**src/rtl/alu_responder.sv**
```systemverilog
`default_nettype none
// ============================================================================
// Module      : alu_responder
// Description : Valid/ready ALU responder (ADD/SUB/AND/OR). Results and flags
//               are computed when a request is accepted and queued in a
//               response FIFO. Define ALU_RSP_OVF_EN to store signed overflow.
// Revision    : 1.0 - initial release
// ============================================================================
module alu_responder #(
    parameter int WIDTH = 6,
    parameter int DEPTH = 4,
    parameter int TAG_W = 4
) (
    input  logic             clk,
    input  logic             rst,
    input  logic             req_valid,
    output logic             req_ready,
    input  logic [WIDTH-1:0] req_a,
    input  logic [WIDTH-1:0] req_b,
    input  logic [1:0]       req_op,
    output logic             rsp_valid,
    input  logic             rsp_ready,
    output logic [WIDTH-1:0] rsp_data,
    output logic             rsp_carry,
    output logic             rsp_zero,
    output logic             rsp_neg,
    output logic             rsp_ovf,
    output logic [TAG_W-1:0] rsp_tag
);

    localparam int c_PTR_W = (DEPTH > 1) ? $clog2(DEPTH) : 1;
    localparam int c_CNT_W = $clog2(DEPTH + 1);
    localparam logic [c_CNT_W-1:0] c_FULL = c_CNT_W'(DEPTH);
    localparam int c_TAG_LSB = WIDTH + 1;
`ifdef ALU_RSP_OVF_EN
    localparam int c_ENT_W = WIDTH + 1 + TAG_W + 1;
`else
    localparam int c_ENT_W = WIDTH + 1 + TAG_W;
`endif

    localparam logic [1:0] c_OP_ADD = 2'd0;
    localparam logic [1:0] c_OP_SUB = 2'd1;
    localparam logic [1:0] c_OP_AND = 2'd2;
    localparam logic [1:0] c_OP_OR  = 2'd3;

    logic [c_ENT_W-1:0] r_mem [DEPTH];
    logic [c_PTR_W-1:0] r_wr_ptr;
    logic [c_PTR_W-1:0] r_rd_ptr;
    logic [c_CNT_W-1:0] r_count;
    logic [TAG_W-1:0]   r_tag;

    logic [WIDTH:0]     w_ext;
    logic [WIDTH-1:0]   w_result;
    logic               w_carry;
    logic [c_ENT_W-1:0] w_entry;
    logic [c_ENT_W-1:0] w_head;
    logic               w_push;
    logic               w_pop;

    // Extended-width arithmetic: bit WIDTH is carry for ADD and borrow for SUB.
    always_comb begin
        w_ext = '0;
        case (req_op)
            c_OP_ADD: w_ext = {1'b0, req_a} + {1'b0, req_b};
            c_OP_SUB: w_ext = {1'b0, req_a} - {1'b0, req_b};
            c_OP_AND: w_ext = {1'b0, req_a & req_b};
            c_OP_OR:  w_ext = {1'b0, req_a | req_b};
            default:  w_ext = '0;
        endcase
    end

    assign w_result = w_ext[WIDTH-1:0];
    assign w_carry  = w_ext[WIDTH];

`ifdef ALU_RSP_OVF_EN
    logic w_ovf;

    always_comb begin
        w_ovf = 1'b0;
        case (req_op)
            c_OP_ADD: w_ovf = (req_a[WIDTH-1] == req_b[WIDTH-1]) &&
                              (w_result[WIDTH-1] != req_a[WIDTH-1]);
            c_OP_SUB: w_ovf = (req_a[WIDTH-1] != req_b[WIDTH-1]) &&
                              (w_result[WIDTH-1] != req_a[WIDTH-1]);
            default:  w_ovf = 1'b0;
        endcase
    end

    assign w_entry = {w_ovf, r_tag, w_carry, w_result};
    assign rsp_ovf = rsp_valid & w_head[c_ENT_W-1];
`else
    assign w_entry = {r_tag, w_carry, w_result};
    assign rsp_ovf = 1'b0;
`endif

    // Both handshakes are held off while reset is asserted.
    assign rsp_valid = !rst && (r_count != '0);
    assign req_ready = !rst && ((r_count < c_FULL) || (rsp_valid && rsp_ready));
    assign w_push    = req_valid && req_ready;
    assign w_pop     = rsp_valid && rsp_ready;

    assign w_head    = r_mem[r_rd_ptr];
    assign rsp_data  = rsp_valid ? w_head[WIDTH-1:0] : '0;
    assign rsp_carry = rsp_valid & w_head[WIDTH];
    assign rsp_zero  = rsp_valid && (w_head[WIDTH-1:0] == '0);
    assign rsp_neg   = rsp_valid & w_head[WIDTH-1];
    assign rsp_tag   = rsp_valid ? w_head[c_TAG_LSB +: TAG_W] : '0;

    always_ff @(posedge clk) begin
        if (w_push) begin
            r_mem[r_wr_ptr] <= w_entry;
        end
    end

    always_ff @(posedge clk) begin
        if (rst) begin
            r_wr_ptr <= '0;
            r_rd_ptr <= '0;
            r_count  <= '0;
            r_tag    <= '0;
        end else begin
            if (w_push) begin
                r_wr_ptr <= r_wr_ptr + c_PTR_W'(1);
                r_tag    <= r_tag + TAG_W'(1);
            end
            if (w_pop) begin
                r_rd_ptr <= r_rd_ptr + c_PTR_W'(1);
            end
            case ({w_push, w_pop})
                2'b10:   r_count <= r_count + c_CNT_W'(1);
                2'b01:   r_count <= r_count - c_CNT_W'(1);
                default: r_count <= r_count;
            endcase
        end
    end

endmodule
`default_nettype wire

```
**config.mk**
```make
export PLATFORM = ihp-sg13g2
export DESIGN_NAME = alu_responder
export DESIGN_NICKNAME = d
export VERILOG_FILES = /design/src/rtl/alu_responder.sv
export SDC_FILE = /design/constraint.sdc
export NUM_CORES = 1
export LEC_CHECK = 0
export BUFFER_PORTS_ARGS = -buffer_cell sg13g2_buf_2
export CORE_MARGIN = 22
export CORE_UTILIZATION = 45
export CTS_BUF_LIST = sg13g2_buf_16
export DETAILED_ROUTE_END_ITERATION = 6
export PLACE_DENSITY_LB_ADDON = 0.12
export SYNTH_ARGS = -nofsm -noshare
export SYNTH_HDL_FRONTEND = slang
export SYNTH_SLANG_ARGS = --single-unit
```
**constraint.sdc**
```tcl
create_clock -name clk -period 1.6 [get_ports clk]
set_input_delay 0.32 -clock clk [delete_from_list [all_inputs] [get_ports clk]]
set_output_delay 0.32 -clock clk [all_outputs]
set_load 0.05 [all_outputs]
```
==> impl_metrics.toml, run 1 <==
[power_and_ir_drop]
p_leak_uw = 0.413
power.density_nw_per_um2 = 600
ir_drop_uv = 19200
power.total_uw = 4930

[setup_path]
r2r_end = "r_mem[0][10]"
cp_max_fo = 6
crit_end = "rsp_zero"
ff2ff_path_depth = 6
critPathLaunchType = "register"
arrival_ns = 1.21
critPathMaxStageDelay_ns = 0.30
worstSetupPathType = "register to output pin"
rr_startpoint = "r_count[2]"
end_kind = "output pin"
ff2ff_setup_slack_ns = 0.30
crit_chain = "mux4_1, nor2_2, nand3b_1, nor4_2, buf_8"
cp.required_ns = 1.28
cpMaxStageDelayCell = "mux4_1"

[grt]
grt_usage_pct = 5.94
antenna_found_initial = 0
grt_pass1_vias = 2908
grt_max_degree = 17
grt_overflow_total = 0
grt_pass1_wl_mm = 17.9

[timing]
fin_crit_ns = 1.53
finalSetupViolCount = 0
relSlewSlack_pct = 86.0
setup_tns_ns = 0
tightest_slew_ns = 0.351
drv_fanout = 1
drv_slew = 0
fin_crit_sh_pct = 95.6
hold_slack_ns = 0.302
max_freq_ghz = 0.654
hold_violations = 0
skew_ns = 0.00485
rsz0062_at_grt = "true"

[worst_hold_path]
hold_path_class = "input port to register"

[clocking]
cts.clk_slew.worst_paths_ns = 0.02
cts_sinks = 57
cts_tree = "done"
clock_path_buffers = 2
hold_buffers = 0
ctsHtreeMaxLevel = 4
numCtsBuffers = 17
cts_root_buf = "buf_16"
insertion_delay_ns = 0.21

[floorplan]
io_pins = 34
num_rows = 31
initial_core_util_pct = 46.1
core_um2 = 13900
die_height_um = 164
tap_cells = 0
die-area_um2 = 26700
dieWidth_um = 164

[synthesis]
synth-seq-cells = 57
ys_seq_area_share_pct = 43.4
netlist_area_um2 = 6430
yosysWarnings = 1
synthDistinctLibCells = 36
synthFlopType = "dfrbpq_1"
synthCells = 373
avgSynthCellArea_um2 = 17.2

[layout]
layout-drive-gt1-share_pct = 14.3
final_cell_mix = "tiehi (57), dfrbpq_1 (55), buf_1 (51)"
layoutNonFillerInstCount = 517
diodes = 0
final_nets = 530
syn_to_final_growth_pct = 27.7
final_common_cell = "tiehi"

[routing]
detail-route-antenna-nets = 0
vias = 2837
vias_per_cell = 5.49
drc_errors = 0
routed_wl_mm = 11.2
drt_iter0_drc = 137
drtPass1Iterations = 4
avgRoutedWirePerCell_um = 21.7

[outcome]
violations = "max-fanout violations"
status = "finished with violations"

[placed_design]
finalWeightedCongestion = 0.500
place_hpwl_mm = 8.78
dp.cells = 490
place.port_buffers = 32

[job]
drv_cap = 0
-- where the power goes --
| group | switching (uW) | internal, uW | total, uW |
|---|---|---|---|
| Combinational | 292 | 302 | 594 |
| Clock | 532 | 1540 | 2070 |
| Sequential | 74.0 | 2190 | 2260 |
-- cell type report --
class,count,area [um^2]
Fill cell,744,5740
Clock buffer,17,771
Inverter,13,70.8
Sequential cell,57,2800
Timing Repair Buffer,98,836
Tie cell,58,421
Multi-Input combinational cell,267,3280
Clock inverter,7,38.1
-- layer usage --
| metal | wire length (um) | global-route usage, % |
|---|---|---|
| Metal2 | 6450 | 15.6 |
| Metal3 | 4650 | 8.97 |
| Metal4 | 128 | 0 |
| Metal5 | 0 | 0 |
-- how the worst min path moves through the flow --
| stage | to | depth (start not counted) | startpoint | slack, ns |
|---|---|---|---|---|
| after floorplan | r_mem[1][5] | 2 | r_mem[1][5] | 0.27 |
| after global placement | r_mem[1][5] | 2 | r_mem[1][5] | 0.29 |
| after detailed placement | r_mem[0][5] | 2 | r_mem[0][5] | 0.29 |
| after CTS | r_count[2] | 2 | rst | 0.28 |
| after global routing | r_count[2] | 2 | rst | 0.29 |
| final | r_count[2] | 2 | rst | 0.30 |
-- repair_timing --
item | in CTS | in global routing
endpoints found under the setup margin | 6 | 10
gates resized for setup | 3 | 6
setup buffers | 1 | 2
pin swaps | 0 | 9
-- through the flow --
stage,setup slack (ns),utilization (%),cell area (um^2)
3_3_place_gp,-0.0769,52.6,7340
2_1_floorplan,-0.0515,-,6910
3_5_place_dp,-0.147,52.6,7340
4_1_cts,0.000500,58.5,8160
5_1_grt,-0.0115,58.9,8210
6_report,0.0701,58.9,8210
-- critical path: cells and delay by family, from the launching register on --
kind / cells / cell delay, ns
simple gates: 3 / 0.32
mux: 1 / 0.30
flops: 1 / 0.23
buf+inv: 1 / 0.14
-- state kept, by name (all words and copies together), names as in the netlist, named ones only --
register	flops
r_tag	4
r_rd_ptr	2
r_wr_ptr	2
r_count	3
r_mem	44
-- Yosys cell counts, drive strengths merged, types with 4 or more instances --
cell	instances	area share, %
buf	34	4.6
nand2	25	2.8
or4	6	1.4
a22oi	9	1.5
nor3	17	2.4
xnor2	12	2.7
nand2b	7	0.99
or2	9	1.3
inv	13	1.1
a21o	6	1.2
nor4	4	0.85
mux2	39	11
nand4	10	1.7
mux4	11	6.5
xor2	8	1.8
and2	17	2.4
nor2b	4	0.62
dfrbpq	57	43
o21ai	17	2.4
nor2	30	3.4
a21oi	11	1.6
nand3	16	2.3
-- logic make-up (layout without fill, tap and decap cells) --
group           count (synthesis)  count (layout)  share of synthesized area (%)
simple gates                  152             152                           21.5
flops                          57              57                           43.4
mux                            50              50                           17.5
buf+inv                        47             135                           5.70
compound gates                 45              45                           7.13
xor+xnor                       20              20                           4.51
other cells                     2              58                          0.226
Note: power is estimated with default switching activity, not from simulation.
==> run 2: changes to the inputs <==
CORE_ASPECT_RATIO = 1.5   (was unset)
CORE_UTILIZATION = 54   (was 45)
==> run 2 against run 1 <==
  * The run ends with max-fanout violations, negative setup slack unresolved
  * Wire length up 3.2%
  * Worst hold slack worse by 0.028 ns
  * Via count up 4.7%
  * Count of clock-buffer cells in the layout unchanged
  * Final cell count up 1.2%
  * Critical endpoint unchanged
==> impl_metrics.toml, run 2 (synthesized netlist as in run 1, its figures left out) <==
[outcome]
status = "finished with violations"
violations = "max-fanout violations, negative setup slack"

[layout]
final_cell_mix = "tiehi (57), dfrbpq_1 (56), buf_1 (56)"
reg_top3 = "r_mem (44), r_tag (4), r_count (3)"
diodes = 0
layout-drive-gt1-share_pct = 14.5
final_common_cell = "tiehi"
largest_register_ffs = 44
fin_util_pct = 70.9
fillerInstances = 536
top_register = "r_mem"
final_nets = 536
syn_to_final_growth_pct = 29.6

[grt]
grt_pass1_vias = 2924
grt_max_degree = 17
grt_pass1_wl_mm = 18.7
grt_usage_pct = 7.11
grt_overflow_total = 0
antenna_found_initial = 0

[setup_path]
crit_chain = "buf_4, mux4_1, nor4_2, buf_8"
crit_family = "buffers and inverters"
arrival_ns = 1.28
critPathLaunchType = "register"
cpMaxStageDelayCell = "mux4_1"
critPathMaxStageDelay_ns = 0.29
cp_max_fo = 6
critPathBufInv = 2
end_kind = "output pin"
worstSetupPathType = "register to output pin"
cp.required_ns = 1.28

[timing]
drv_slew = 0
max_freq_ghz = 0.624
relSlewSlack_pct = 90.7
fin_crit_ns = 1.60
tightest_slew_ns = 0.232
drv_fanout = 1
rsz0062_at_grt = "true"
fin_crit_sh_pct = 100
hold_slack_ns = 0.274
timing.final.ws_setup_ns = -0.00255
finalSetupViolCount = 1
skew_ns = 0.00464
hold_violations = 0

[floorplan]
die_height_um = 178
num_rows = 35
core_um2 = 11700
tap_cells = 0
initial_core_util_pct = 54.7
dieWidth_um = 133
io_pins = 34
die-area_um2 = 23600

[clocking]
cts_sinks = 57
insertion_delay_ns = 0.21
clock_path_buffers = 2
ctsHtreeMaxLevel = 4
hold_buffers = 0
cts_root_buf = "buf_16"
numCtsBuffers = 17
cts.clk_slew.worst_paths_ns = 0.02
cts_tree = "done"

[power_and_ir_drop]
power.density_nw_per_um2 = 595
ir_drop_uv = 4570
p_sw_share_pct = 18.3
clkPwrFrac_pct = 41.8
p_int_uw = 4040
combPwrFrac_pct = 12.5
p_leak_uw = 0.274
p_switching_uw = 908
seq_power_share_pct = 45.7

[routing]
drtPass1Iterations = 4
routed_wl_mm = 11.6
vias_per_cell = 5.68
vias = 2969
avgRoutedWirePerCell_um = 22.2
drt-metal2-wl_mm = 7.39
drc_errors = 0
detail-route-antenna-nets = 0
metal3WireLength_mm = 4.01
top_layer_used = "Metal5"
wl_metal4_um = 186
drt_iter0_drc = 180

[placed_design]
place_hpwl_mm = 9.15
place.port_buffers = 32
finalWeightedCongestion = 0.505
post-place-ws_ns = -0.175

[worst_hold_path]
hold_path_class = "input port to register"

[job]
drv_cap = 0
run 2: final timing paths:
path / slack, ns / cells past startpoint / end / from
worst max-delay path: -0.003 / 4 / rsp_zero / register
worst max register to register: 0.29 / 6 / r_mem[2][0] / r_count[2]
worst min-delay path: 0.27 / 2 / r_count[2] / rst
worst min register to register: 0.30 / 2 / r_mem[1][5] / r_mem[1][5]
run 2: per-stage QoR:
step | setup TNS (ns) | std cells | instance area [um^2] | power, uW
4_1_cts | -0.00662 | 519 | 8220 | 4960
5_1_grt | -0.206 | 523 | 8330 | 5110
2_1_floorplan | -0.206 | 429 | 6910 | 2700
3_3_place_gp | -1.00 | 494 | 7380 | 2850
3_5_place_dp | -1.45 | 494 | 7380 | 2860
6_report | -0.00255 | 523 | 8330 | 4950
run 2: repair_timing:
action | in CTS | in global routing
gates resized for setup | 6 | 8
pin swaps | 1 | 9
setup buffers | 1 | 5
hold endpoints to repair | 0 | 0
setup endpoints to repair | 8 | 13
run 2: power by group through the flow:
stage          Clock [uW]  Combinational [uW]  Sequential, uW
6_report             2070                 617            2260
2_1_floorplan           0                 463            2240
3_3_place_gp            0                 575            2270
5_1_grt              2150                 676            2280
4_1_cts              2090                 598            2260
3_5_place_dp            0                 587            2280
run 2: final cells by class:
| cell class | instances | area [um^2] | share of cell area [%] |
|---|---|---|---|
| flip-flops and latches | 57 | 2790 | 33.5 |
| clock buffers | 17 | 771 | 9.26 |
| inverters | 13 | 70.8 | 0.849 |
| multi-input cells | 267 | 3290 | 39.5 |
| clock inverters | 7 | 38.1 | 0.457 |
| repair buffers | 104 | 949 | 11.4 |
| tie cells | 58 | 421 | 5.05 |
run 2: layer usage:
layer	vias to the layer above	track usage [%]
Metal1	1606	-
Metal2	1313	21.5
Metal3	48	8.65
Metal4	2	0
Metal5	-	0
==> run 3: changes to the inputs <==
--- a/config.mk
+++ b/config.mk
@@ -9,8 +9,9 @@
 export CORE_ASPECT_RATIO = 1.5
 export CORE_MARGIN = 22
-export CORE_UTILIZATION = 54
+export CORE_UTILIZATION = 55
 export CTS_BUF_LIST = sg13g2_buf_16
 export DETAILED_ROUTE_END_ITERATION = 6
 export PLACE_DENSITY_LB_ADDON = 0.12
+export SKIP_LAST_GASP = 1
 export SYNTH_ARGS = -nofsm -noshare
 export SYNTH_HDL_FRONTEND = slang
==> constraint.sdc (replaced) <==
create_clock -name clk -period 2 [get_ports clk]
set_input_delay 0.2 -clock clk [delete_from_list [all_inputs] [get_ports clk]]
set_output_delay 0.2 -clock clk [all_outputs]
set_load 0.05 [all_outputs]
==> run 3 against run 2 <==
  * The run ends with max-fanout violations unresolved
  * Flip-flop and latch count is the same
  * Final cell count shrank 9.9%
  * First-iteration DRC count shrank 2.8%
  * Total power shrank 21%
  * Clock power shrank 20%
  * Worst hold slack lost 0.11 ns
  * Setup slack gained 0.22 ns
  * Non-clock buffer count shrank 52
  * Sequential power shrank 20%
  * Sequential share of layout area grew 2.3 points
  * Wire length shrank 3.8%
  * Global-route usage shrank 0.19 points
==> impl_metrics.toml, run 3 (synthesized netlist as in run 1, its figures left out) <==
[timing]
max_freq_ghz = 0.560
drv_slew = 0
tightest_slew_ns = 0.408
fin_crit_sh_pct = 89.3
hold_slack_ns = 0.160
relSlewSlack_pct = 83.7
finalSetupViolCount = 0
hold_violations = 0
drv_fanout = 1
timing.final.ws_setup_ns = 0.214
rsz0062_at_grt = "false"
setup_tns_ns = 0
fin_crit_ns = 1.79
skew_ns = 0.0137

[power_and_ir_drop]
p_leak_uw = 0.270
ir_drop_uv = 4480
power.density_nw_per_um2 = 501

[layout]
reg_top3 = "r_mem (44), r_tag (4), r_count (3)"
final_nets = 484
final_cell_mix = "dfrbpq_1 (57), tiehi (57), mux2_1 (39)"
syn_to_final_growth_pct = 21.1
diodes = 0
multiInputGateArea_um2 = 3260
fillerInstances = 537
top_register = "r_mem"
layout-drive-gt1-share_pct = 11.9
final-seq-area_um2 = 2790
largest_register_ffs = 44

[placed_design]
place.port_buffers = 32
post-place-ws_ns = 0.222
finalWeightedCongestion = 0.523
place_hpwl_mm = 8.56

[clocking]
insertion_delay_ns = 0.21
cts.clk_slew.worst_paths_ns = 0.02
numCtsBuffers = 17
ctsHtreeMaxLevel = 4
clock_path_buffers = 2
post_cts_resized = 0
cts_sinks = 57
cts_setup_buffers = 0
hold_buffers = 0
cts_root_buf = "buf_16"
cts_tree = "done"

[routing]
vias_per_cell = 6.00
drc_errors = 0
detail-route-antenna-nets = 0
vias = 2826
avgRoutedWirePerCell_um = 23.7
drt_iter0_drc = 175
drtPass1Iterations = 4
routed_wl_mm = 11.2

[setup_path]
worstSetupPathType = "register to output pin"
cp_max_fo = 6
cp.required_ns = 1.80
arrival_ns = 1.59
end_kind = "output pin"
critPathLaunchType = "register"
ff2ff_path_depth = 6
rr_startpoint = "r_count[2]"
r2r_end = "r_mem[1][0]"
ff2ff_setup_slack_ns = 0.53

[floorplan]
core_um2 = 11300
io_pins = 34
die-area_um2 = 23300
num_rows = 34
die_height_um = 176
tap_cells = 0
dieWidth_um = 132
initial_core_util_pct = 57.0

[grt]
grt_usage_pct = 6.92
antenna_found_initial = 0
grt_pass1_wl_mm = 17.9
grt_overflow_total = 0
grt_max_degree = 17
grt_pass1_vias = 2752

[outcome]
violations = "max-fanout violations"
status = "finished with violations"

[worst_hold_path]
holdPathEnd = "r_count[2]"
min_path_cells = 2
hp-start = "rst"
hold_path_class = "input port to register"

[job]
drv_cap = 0
run 3: cell types whose count changed in the layout (fill, tap and decap cells not counted), moves of 2 or more:
cell and delta:
nor2_1 +2, buf_1 -38, buf_8 -3, buf_2 -5
buf_4 -5, nor2_2 -2
run 3: stage by stage:
step | power, uW | cell area, um^2 | util [%] | cells
6_report | 3900 | 7790 | 69.0 | 471
5_1_grt | 4020 | 7790 | 69.0 | 471
4_1_cts | 3920 | 7790 | 69.0 | 471
3_5_place_dp | 2250 | 6980 | 61.8 | 447
3_3_place_gp | 2240 | 6980 | 61.8 | 447
2_1_floorplan | 2150 | 6840 | - | 429
run 3: final cells by class:
cell class | count | area share (%)
Inverter | 13 | 0.908
Multi-Input combinational cell | 267 | 41.8
Clock buffer | 17 | 9.90
Timing Repair Buffer | 52 | 5.64
Clock inverter | 7 | 0.489
Tie cell | 58 | 5.40
Sequential cell | 57 | 35.8
run 3: worst max-delay path by stage:
stage                             end  cells past startpoint  slack, ns       from
after floorplan              rsp_zero                      5       0.15   register
after global placement    r_mem[0][5]                     10       0.25  req_op[1]
after detailed placement  r_mem[0][5]                     10       0.22  req_op[1]
after CTS                    rsp_zero                      4       0.18   register
after global routing         rsp_zero                      4       0.11   register
final                        rsp_zero                      4       0.21   register
run 3: metal layers:
metal,vias to the layer above,wire length (um),global-route usage [%]
Metal1,1497,-,-
Metal2,1268,6700,20.4
Metal3,61,4090,8.76
Metal4,0,356,0
Metal5,-,0,0
run 3: power breakdown:
group	internal, uW	switching (uW)
clock network	1230	425
registers	1750	60.9
logic	212	219
total	3190	706
run 3: worst max-delay path, stage by stage (launching register included):
cell and delay, ns:
dfrbpq_1 0.37, buf_2 0.27, mux4_1 0.29, nor4_1 0.23, buf_2 0.21
